===== config.mk =====
export PLATFORM = asap7
export DESIGN_NAME = parity_rx_flat
export DESIGN_NICKNAME = d
export VERILOG_FILES = /design/src/rtl/parity_rx_if.sv /design/src/rtl/parity_rx.sv /design/src/flat_wrapper.sv
export SDC_FILE = /design/constraint.sdc
export NUM_CORES = 1
export LEC_CHECK = 0
export BUFFER_PORTS_ARGS = -buffer_cell BUFx2_ASAP7_75t_R
export CAP_MARGIN = 20
export CORE_MARGIN = 2
export CORE_UTILIZATION = 54
export CORNER = TC
export CTS_BUF_LIST = BUFx8_ASAP7_75t_R
export CTS_CLUSTER_DIAMETER = 30
export DETAILED_ROUTE_END_ITERATION = 7
export GPL_TIMING_DRIVEN = 1
export PLACE_DENSITY = 0.82
export SLEW_MARGIN = 20
export SYNTH_ARGS = -nofsm -noshare
export SYNTH_HDL_FRONTEND = slang
export SYNTH_SLANG_ARGS = --single-unit

===== constraint.sdc =====
# times in ps, capacitances in fF
create_clock -name i_clk -period 267 [get_ports i_clk]
set_clock_uncertainty 10 [all_clocks]
set_input_delay 26.7 -clock i_clk [delete_from_list [all_inputs] [get_ports i_clk]]
set_output_delay 26.7 -clock i_clk [all_outputs]
set_load 2 [all_outputs]

===== src/rtl/parity_rx_if.sv =====
// Receive-side bus of the serial parity checker: serial beat inputs plus
// the assembled word, status flags and link-health counter.
interface parity_rx_if #(
  parameter int BW_DATA = 8,
  parameter int BW_CNT  = 8
);
  logic               i_bit;
  logic               i_bit_vld;
  logic               i_sop;
  logic               i_clr_cnt;
  logic [BW_DATA-1:0] o_data;
  logic               o_vld;
  logic               o_err;
  logic [BW_CNT-1:0]  o_err_cnt;
  logic               o_busy;

  // Upstream side: drives serial beats, observes the checker results
  modport master (
    output i_bit, i_bit_vld, i_sop, i_clr_cnt,
    input  o_data, o_vld, o_err, o_err_cnt, o_busy
  );

  // Checker side
  modport slave (
    input  i_bit, i_bit_vld, i_sop, i_clr_cnt,
    output o_data, o_vld, o_err, o_err_cnt, o_busy
  );
endinterface


===== src/rtl/parity_rx.sv =====
// Serial parity receiver: deserializes BW_DATA data bits (LSB first) plus a
// parity bit, flags parity mismatches and keeps a saturating error count.
module parity_rx #(
  parameter int BW_DATA    = 8,
  parameter bit PARITY_ODD = 1'b0,
  parameter int BW_CNT     = 8
) (
  input logic        i_clk,
  input logic        i_rst,
  parity_rx_if.slave bus
);

  localparam int                CW       = $clog2(BW_DATA) + 1;
  localparam logic [CW-1:0]     LAST_IDX = CW'(BW_DATA - 1);
  localparam logic [CW-1:0]     FIRST_CNT = CW'(1);
  localparam logic [BW_CNT-1:0] CNT_MAX  = '1;

  typedef enum logic [1:0] {
    IDLE = 2'd0,
    DATA = 2'd1,
    PAR  = 2'd2
  } state_t;

  state_t             state_q, state_d;
  logic [CW-1:0]      cnt_q, cnt_d;
  logic [BW_DATA-1:0] shreg_q, shreg_d;
  logic [BW_DATA-1:0] data_q, data_d;
  logic               vld_q, vld_d;
  logic               err_q, err_d;
  logic [BW_CNT-1:0]  err_cnt_q, err_cnt_d;
  logic               frame_done;
  logic               frame_err;

  // Mismatch between received parity and the parity the word should carry
  function automatic logic parity_check(input logic [BW_DATA-1:0] word,
                                        input logic               p);
    return (^word) ^ p ^ PARITY_ODD;
  endfunction

  // Counter increment that sticks at all-ones instead of wrapping
  function automatic logic [BW_CNT-1:0] sat_inc(input logic [BW_CNT-1:0] v);
    return (v == CNT_MAX) ? v : v + BW_CNT'(1);
  endfunction

  // Writes one bit into the word at the position held by the bit counter
  function automatic logic [BW_DATA-1:0] insert_bit(input logic [BW_DATA-1:0] w,
                                                    input logic [CW-1:0]      idx,
                                                    input logic               b);
    logic [BW_DATA-1:0] r;
    r = w;
    for (int i = 0; i < BW_DATA; i++) begin
      if (idx == CW'(i)) r[i] = b;
    end
    return r;
  endfunction

  // FSM state, bit counter and shift register
  always_ff @(posedge i_clk) begin
    if (i_rst) begin
      state_q <= IDLE;
      cnt_q   <= '0;
      shreg_q <= '0;
    end else begin
      state_q <= state_d;
      cnt_q   <= cnt_d;
      shreg_q <= shreg_d;
    end
  end

  // Next-state: a valid SOP beat always (re)starts a frame, so a partial
  // frame is silently dropped when a new SOP arrives mid-frame
  always_comb begin
    state_d = state_q;
    cnt_d   = cnt_q;
    shreg_d = shreg_q;
    if (bus.i_bit_vld) begin
      if (bus.i_sop) begin
        shreg_d = {{(BW_DATA-1){1'b0}}, bus.i_bit};
        cnt_d   = FIRST_CNT;
        state_d = DATA;
      end else begin
        case (state_q)
          IDLE: begin
            state_d = IDLE;
          end
          DATA: begin
            shreg_d = insert_bit(shreg_q, cnt_q, bus.i_bit);
            cnt_d   = cnt_q + FIRST_CNT;
            if (cnt_q == LAST_IDX) state_d = PAR;
          end
          PAR: begin
            cnt_d   = '0;
            state_d = IDLE;
          end
          default: begin
            cnt_d   = '0;
            state_d = IDLE;
          end
        endcase
      end
    end
  end

  // Output decode: the parity beat in PAR completes a frame; the clear
  // request overrides any increment landing in the same cycle
  always_comb begin
    frame_done = bus.i_bit_vld && !bus.i_sop && (state_q == PAR);
    frame_err  = parity_check(shreg_q, bus.i_bit);
    data_d     = data_q;
    err_d      = err_q;
    vld_d      = 1'b0;
    err_cnt_d  = err_cnt_q;
    if (frame_done) begin
      vld_d  = 1'b1;
      data_d = shreg_q;
      err_d  = frame_err;
      if (frame_err) err_cnt_d = sat_inc(err_cnt_q);
    end
    if (bus.i_clr_cnt) err_cnt_d = '0;
  end

  // Registered outputs; word and flag hold until the next completed frame
  always_ff @(posedge i_clk) begin
    if (i_rst) begin
      data_q    <= '0;
      vld_q     <= 1'b0;
      err_q     <= 1'b0;
      err_cnt_q <= '0;
    end else begin
      data_q    <= data_d;
      vld_q     <= vld_d;
      err_q     <= err_d;
      err_cnt_q <= err_cnt_d;
    end
  end

  assign bus.o_data    = data_q;
  assign bus.o_vld     = vld_q;
  assign bus.o_err     = err_q;
  assign bus.o_err_cnt = err_cnt_q;
  assign bus.o_busy    = (state_q != IDLE);

endmodule


===== src/flat_wrapper.sv =====
// flat-port wrapper written by rule: the top's interface ports become plain ports
module parity_rx_flat 
#(
  parameter int BW_DATA    = 8,
  parameter bit PARITY_ODD = 1'b0,
  parameter int BW_CNT     = 8
)
  (i_clk, i_rst, bus_i_bit, bus_i_bit_vld, bus_i_sop, bus_i_clr_cnt, bus_o_data, bus_o_vld, bus_o_err, bus_o_err_cnt, bus_o_busy);
  parity_rx_if #(.BW_DATA(BW_DATA), .BW_CNT(BW_CNT)) bus_i ();
  input logic i_clk;
  input logic i_rst;
  input wire logic [$bits(bus_i.i_bit)-1:0] bus_i_bit;
  input wire logic [$bits(bus_i.i_bit_vld)-1:0] bus_i_bit_vld;
  input wire logic [$bits(bus_i.i_sop)-1:0] bus_i_sop;
  input wire logic [$bits(bus_i.i_clr_cnt)-1:0] bus_i_clr_cnt;
  output wire logic [$bits(bus_i.o_data)-1:0] bus_o_data;
  output wire logic [$bits(bus_i.o_vld)-1:0] bus_o_vld;
  output wire logic [$bits(bus_i.o_err)-1:0] bus_o_err;
  output wire logic [$bits(bus_i.o_err_cnt)-1:0] bus_o_err_cnt;
  output wire logic [$bits(bus_i.o_busy)-1:0] bus_o_busy;
  assign bus_i.i_bit = bus_i_bit;
  assign bus_i.i_bit_vld = bus_i_bit_vld;
  assign bus_i.i_sop = bus_i_sop;
  assign bus_i.i_clr_cnt = bus_i_clr_cnt;
  assign bus_o_data = bus_i.o_data;
  assign bus_o_vld = bus_i.o_vld;
  assign bus_o_err = bus_i.o_err;
  assign bus_o_err_cnt = bus_i.o_err_cnt;
  assign bus_o_busy = bus_i.o_busy;
  parity_rx #(.BW_DATA(BW_DATA), .PARITY_ODD(PARITY_ODD), .BW_CNT(BW_CNT)) u_core (.i_clk(i_clk), .i_rst(i_rst), .bus(bus_i));
endmodule

==> out/metrics.yaml, run 1 <==
areaGrowthSynthToFinish_pct: 23.9
die_h_um: 10.8
holdWs_ps: 11.4
min_path_type: "in -> reg"
syn_area_um2: 25.3
clk_pin_slew_ps: 14
dp_hpwl_um: 381
grtUsageTotal_pct: 5.04
drive_gt1_share_pct: 41.5
nets: 259
max_cap_violations: 0
wl_um: 485
cts_buffer_depth: 2
power_density_nw_per_um2: 9470
cts_tree: "built"
p_sw_share_pct: 23.7
ant_nets: 0
yosysUniqueCellTypes: 25
final_area_um2: 31.3
yosysWarnings: 1
dieArea_um2: 118
worstSkewPairLatency_ps: 47
setup_viol: 6
crit_start: "u_core.shreg_q[5]$_SDFFE_PP0P_"
diodes: 0
viasPerCell: 6.48
avgSynthCellArea_um2: 0.125
rsz0062_at_grt: "yes"
root_buffer: "BUFx8"
grt_pass1_vias: 1722
r2r-start: "u_core.shreg_q[5]$_SDFFE_PP0P_"
post-route-worst-setup-slack_ps: -12.0
ys_ff_latch: 32
worst_pin_slew_ps: 104
power_frac_seq_pct: 49.0
syn_inst: 203
fp.dieW_um: 10.8
p_int_w: 0.000226
arrival_ps: 312
power_frac_clock_pct: 38.6
place_congestion: 0.517
status: "complete, but fails checks"
synth_top_cell_by_area: "DFFHQNx1"
final_common_cell: "INVx1"
switching_power_w: 0.0000704
port_buffers: 24
drc: 0
drtIter0Drc: 46
finalHoldViolCount: 0
drt-pass1-iter-count: 3
layout_common_cells: "37 x INVx1, 32 x DFFHQNx1, 25 x BUFx2"
vias: 1949
critPathMaxFanout: 3
period_share_pct: 104
synth.net_count: 209
hold_start: "i_rst"
cts_sinks: 32
grt_max_degree: 18
finalMaxSlewViolations: 0
vdd_ir_drop_max_mv: 2.41
synth_top_area_share_pct: 36.9
cts-htree-levels: 2
overflow: 0
min_period_ps: 279
ioPinCount: 25
p_leak_nw: 31.8
start_util_pct: 57.8
rows: 24
grt_pass1_wl_um: 784
clock.fmax_mhz: 3580
seq_area_frac_synth_pct: 36.9
wl_per_cell_um: 1.61
crit_required_ps: 300
yosys-top-cells-area: "DFFHQNx1 37%, OA211x2 6.5%, INVx1 6.2%"
slew_headroom_pct: 67.6
pwr-share-comb_pct: 12.4
dpl-instance-area_um2: 29.9
fillers: 246
cts_buffers: 5
start_kind: "flop"
fp.coreArea_um2: 43.7
endpoint_kind: "flop"
critPathKind: "reg -> reg"
violations: "negative setup slack"
setup_tns_ps: -39.3
==> worst paths after layout <==
kind,cells after the start,slack (ps),to
hold reg to reg,2,66,u_core.bus.o_data[4]$_SDFFE_PP0P_
hold / removal,3,11,u_core.cnt_q[0]$_SDFFE_PP0P_
setup / recovery,7,-12,u_core.bus.o_err_cnt[5]$_SDFFE_PP0P_
setup reg to reg,7,-12,u_core.bus.o_err_cnt[5]$_SDFFE_PP0P_
==> cell usage after synthesis <==
cell,instances
INVx1,36
DFFHQNx1,32
NAND2x1,15
OA211x2,14
OA21x2,13
NOR2x1,9
AND2x2,8
BUFx2,8
OR3x1,8
AND3x1,7
AO21x1,7
XNOR2x2,6
AND4x1,5
OR4x1,5
AND5x1,4
AO32x1,4
AOI21x1,4
AO221x1,3
AO31x2,3
OAI21x1,3
AO21x2,2
OR5x1,2
XNOR2x1,2
XOR2x2,2
AND2x4,1
==> metrics by stage <==
stage / power, W / setup WS (ps) / utilization (%) / cells
after floorplan: 0.000175 / -19.1 / - / 203
after global placement: 0.000184 / -13.9 / 68.4 / 290
after detailed placement: 0.000184 / -19.8 / 68.4 / 290
after CTS: 0.000295 / -15.7 / 70.8 / 298
after global routing: 0.000304 / -17.7 / 71.6 / 301
final: 0.000297 / -12.0 / 71.6 / 301
==> layout make-up <==
type	instances	area, um^2	share of cell area, %
Multi-Input combinational cell	128	14.0	44.6
Clock inverter	2	0.102	0.326
Tap cell	48	1.40	4.47
Inverter	36	1.57	5.03
Sequential cell	32	9.33	29.8
Timing Repair Buffer	50	4.07	13.0
Clock buffer	5	0.875	2.79
==> power by group through the flow <==
stage           logic, W  clock network [W]  registers [W]
2_1_floorplan  0.0000247                  0       0.000151
3_3_place_gp   0.0000339                  0       0.000150
3_5_place_dp   0.0000341                  0       0.000150
4_1_cts        0.0000344           0.000115       0.000146
5_1_grt        0.0000383           0.000120       0.000145
6_report       0.0000368           0.000115       0.000146
==> routing by layer <==
layer	track usage [%]	up-vias	wire, um
M1	-	795	-
M2	11.1	1026	185
M3	9.46	108	230
M4	2.09	20	50
M5	1.94	0	18
M6	0	0	0
M7	0	-	0
==> registers in the layout, summed over array words and instances, names as in the netlist <==
name and cells:
u_core.bus.o_err_cnt 8, u_core.shreg_q 8, u_core.bus.o_err 1, u_core.bus.o_data 8
u_core.cnt_q 4, u_core.bus.o_vld 1, u_core.state_q 2
==> worst max-delay path, cell delays in order, from the launching register on <==
cell and delay (ps):
DFFHQNx1 54, XNOR2x2 35, XNOR2x1 24, XNOR2x1 28, BUFx3 22, XNOR2x2 35
OR4x1 40, AO21x2 26
==> kinds of logic (layout without fill, tap and decap cells) <==
| group | count (synthesis) | count (layout) | synth area share [%] |
|---|---|---|---|
| buffers and inverters | 44 | 93 | 8.53 |
| AOI/OAI and AO/OA | 53 | 53 | 24.5 |
| xor gates and xnor gates | 10 | 11 | 6.46 |
| and+or+nand+nor | 64 | 64 | 23.6 |
| DFF | 32 | 32 | 36.9 |
==> timing repair <==
| item | CTS | global route |
|---|---|---|
| pin swaps | 1 | 12 |
| setup buffers | 0 | 2 |
| hold endpoints to repair | 5 | 0 |
| cloned | 0 | 1 |
| setup endpoints to repair | 8 | 8 |
| hold buffers | 1 | 0 |
| gates resized for setup | 0 | 0 |
No activity file was read; power rests on OpenSTA's default activity.
==> run 2: changes to the inputs <==
--- a/config.mk
+++ b/config.mk
@@ -5,6 +5,7 @@
 export SDC_FILE = /design/constraint.sdc
 export NUM_CORES = 1
 export LEC_CHECK = 0
+export ABC_AREA = 1
 export BUFFER_PORTS_ARGS = -buffer_cell BUFx2_ASAP7_75t_R
 export CAP_MARGIN = 20
 export CORE_MARGIN = 2
@@ -14,7 +15,7 @@
 export CTS_CLUSTER_DIAMETER = 30
 export DETAILED_ROUTE_END_ITERATION = 7
 export GPL_TIMING_DRIVEN = 1
-export PLACE_DENSITY = 0.82
+export PLACE_DENSITY = 0.81
 export SLEW_MARGIN = 20
 export SYNTH_ARGS = -nofsm -noshare
 export SYNTH_HDL_FRONTEND = slang
==> run 2 against run 1 <==
  * The run now ends clean
  * Cell count up 6.0%
  * First-iteration DRC count up 39%
  * Critical path type unchanged
  * Combinational power is 66% higher
  * Sequential power grew 3%
  * Critical path depth is 1 higher
  * Count of clock-buffer cells in the layout did not move
  * Utilization shrank 2.3 points
  * Wire length fell by 6.0%
  * Total power up 13%
  * Die area is 3.4% higher
  * Non-clock buffer count is 5 lower
==> out/metrics.yaml, run 2 <==
final_area_um2: 32.6
wl_m3_um: 209
fp.dieW_um: 11.0
grt_pass1_wl_um: 786
finalMaxSlewViolations: 0
wl_per_cell_um: 1.43
syn_area_um2: 26.7
vdd_ir_drop_max_mv: 2.75
drtIter0Drc: 64
cts_tree: "built"
ioPinCount: 25
power_frac_seq_pct: 44.7
dp_hpwl_um: 363
worst_pin_slew_ps: 87.3
rows: 25
start_util_pct: 56.7
grt_max_degree: 12
place_ws_ps: 2.08
grt_pass1_vias: 1779
seq_area_frac_synth_pct: 35.0
final_common_cell: "INVx1"
cts_sinks: 32
status: "completed"
fp.coreArea_um2: 47.0
nets: 274
synthFlopType: "DFFHQNx1"
layout_common_cells: "38 x INVx1, 32 x DFFHQNx1, 27 x NAND2x1"
rsz0062_at_grt: "yes"
endpoint_kind: "flop"
p_int_w: 0.000241
drc: 0
min_period_ps: 266
setup_viol: 0
areaGrowthSynthToFinish_pct: 22.2
port_buffers: 24
drt-pass1-iter-count: 4
dieArea_um2: 122
root_buffer: "BUFx8"
power_frac_clock_pct: 37.0
ant_nets: 0
vias: 1875
place_congestion: 0.522
clock.fmax_mhz: 3750
routed.top_layer: "M5"
arrival_ps: 289
pwr-share-comb_pct: 18.3
crit_required_ps: 290
slew_headroom_pct: 72.7
worstSkewPairLatency_ps: 47
route.m4.wl_um: 41
dpl-instance-area_um2: 31.3
period_share_pct: 99.8
synthArstFlopShare_pct: 0
syn_inst: 220
yosysMostFrequentCell: "INVx1"
max_cap_violations: 0
yosysUniqueCellTypes: 23
finalHoldViolCount: 0
die_h_um: 11.0
overflow: 0
clk_pin_slew_ps: 15
critPathKind: "reg -> reg"
start_kind: "flop"
synth.net_count: 226
p_leak_nw: 30.3
avgSynthCellArea_um2: 0.121
m2Wirelength_um: 194
synth_top_cell_by_area: "DFFHQNx1"
critPathMaxFanout: 7
ctsResizeCount: 0
wl_um: 456
cts-htree-levels: 2
min_path_type: "in -> reg"
diodes: 0
p_sw_share_pct: 28.0
viasPerCell: 5.88
ys_ff_latch: 32
post-route-worst-setup-slack_ps: 0.563
yosys-top-cells-area: "DFFHQNx1 35%, AOI21x1 10%, NAND2x1 8.9%"
switching_power_w: 0.0000938
drive_gt1_share_pct: 32.3
yosysWarnings: 1
synth_top_area_share_pct: 35.0
final_util_pct: 69.4
power_density_nw_per_um2: 10300
grtUsageTotal_pct: 4.83
synthTopCellsByCount: "38 x INVx1, 32 x DFFHQNx1, 27 x NAND2x1"
cts_buffer_depth: 2
cts_buffers: 5
run 2: cell count changes after synthesis, sizes merged, moves of 5 or more:
cell / previous run / this run
AND4: 5 / 0
AO21: 9 / 21
AOI21: 4 / 24
NAND2: 15 / 28
NOR2: 9 / 16
OA211: 14 / 7
OAI21: 3 / 9
OR3: 8 / 2
XNOR2: 8 / 0
XOR2: 2 / 11
run 2: per-layer routing:
| metal | global-route usage [%] | vias up |
|---|---|---|
| M1 | - | 806 |
| M2 | 11.0 | 976 |
| M3 | 9.07 | 76 |
| M4 | 2.15 | 17 |
| M5 | 1.27 | 0 |
| M6 | 0 | 0 |
| M7 | 0 | - |
run 2: cell families (layout without fill, tap and decap cells):
kind of cell    Yosys count  in the layout  synth area share [%]
xor+xnor                 11             11                  6.67
compound gates           73             73                  29.7
buf+inv                  44             93                  7.81
flops                    32             32                  35.0
simple gates             60             60                  20.9
run 2: area by class of cell:
cell class                      instances  area [um^2]
Multi-Input combinational cell        144         15.3
Fill cell                             265         14.4
Sequential cell                        32         9.33
Timing Repair Buffer                   45         3.69
Inverter                               40         1.78
Tap cell                               50         1.46
Clock buffer                            5        0.875
Clock inverter                          3        0.219
run 2: path summary, 6_finish.rpt:
check | cells past startpoint | slack, ps | startpoint | endpoint
worst max-delay path | 8 | 0.6 | u_core.shreg_q[7]$_SDFFE_PP0P_ | u_core.bus.o_err_cnt[4]$_SDFFE_PP0P_
worst min-delay path | 2 | 3 | bus_i_bit | u_core.shreg_q[0]$_SDFFE_PP0P_
worst max register to register | 8 | 0.6 | u_core.shreg_q[7]$_SDFFE_PP0P_ | u_core.bus.o_err_cnt[4]$_SDFFE_PP0P_
worst min register to register | 1 | 42 | u_core.bus.o_data[0]$_SDFFE_PP0P_ | u_core.bus.o_data[0]$_SDFFE_PP0P_
run 2: metrics by stage:
stage               instances  hold slack (ps)  total power, W  setup TNS, ps
finish                    319             3.23        0.000335              0
global route              319             2.35        0.000343          -37.6
CTS                       318             3.35        0.000335              0
detailed placement        308             43.0        0.000214              0
global placement          308             42.7        0.000214              0
floorplan                 220             27.5        0.000203          -1.63
run 2: critical path, stage by stage (launching register included):
cell	delay (ps)
DFFHQNx1	69
XOR2x2	46
XOR2x1	32
NOR2x1	15
OAI21x1	15
AOI21x1	17
BUFx6f	23
NAND2x1	11
AOI21x1	12
run 2: power by group through the flow:
stage	clock network [W]	registers (W)	logic [W]
floorplan	0	0.000155	0.0000484
global placement	0	0.000154	0.0000595
detailed placement	0	0.000154	0.0000598
CTS	0.000125	0.000150	0.0000609
global route	0.000130	0.000150	0.0000641
finish	0.000124	0.000150	0.0000611
run 2: repair_timing:
item                                    4_1_cts  5_1_grt
endpoints found under the hold margin         3        0
hold buffers                                  1        0
endpoints found under the setup margin        1        8
setup buffers                                 1        1
pin swaps                                     0        4
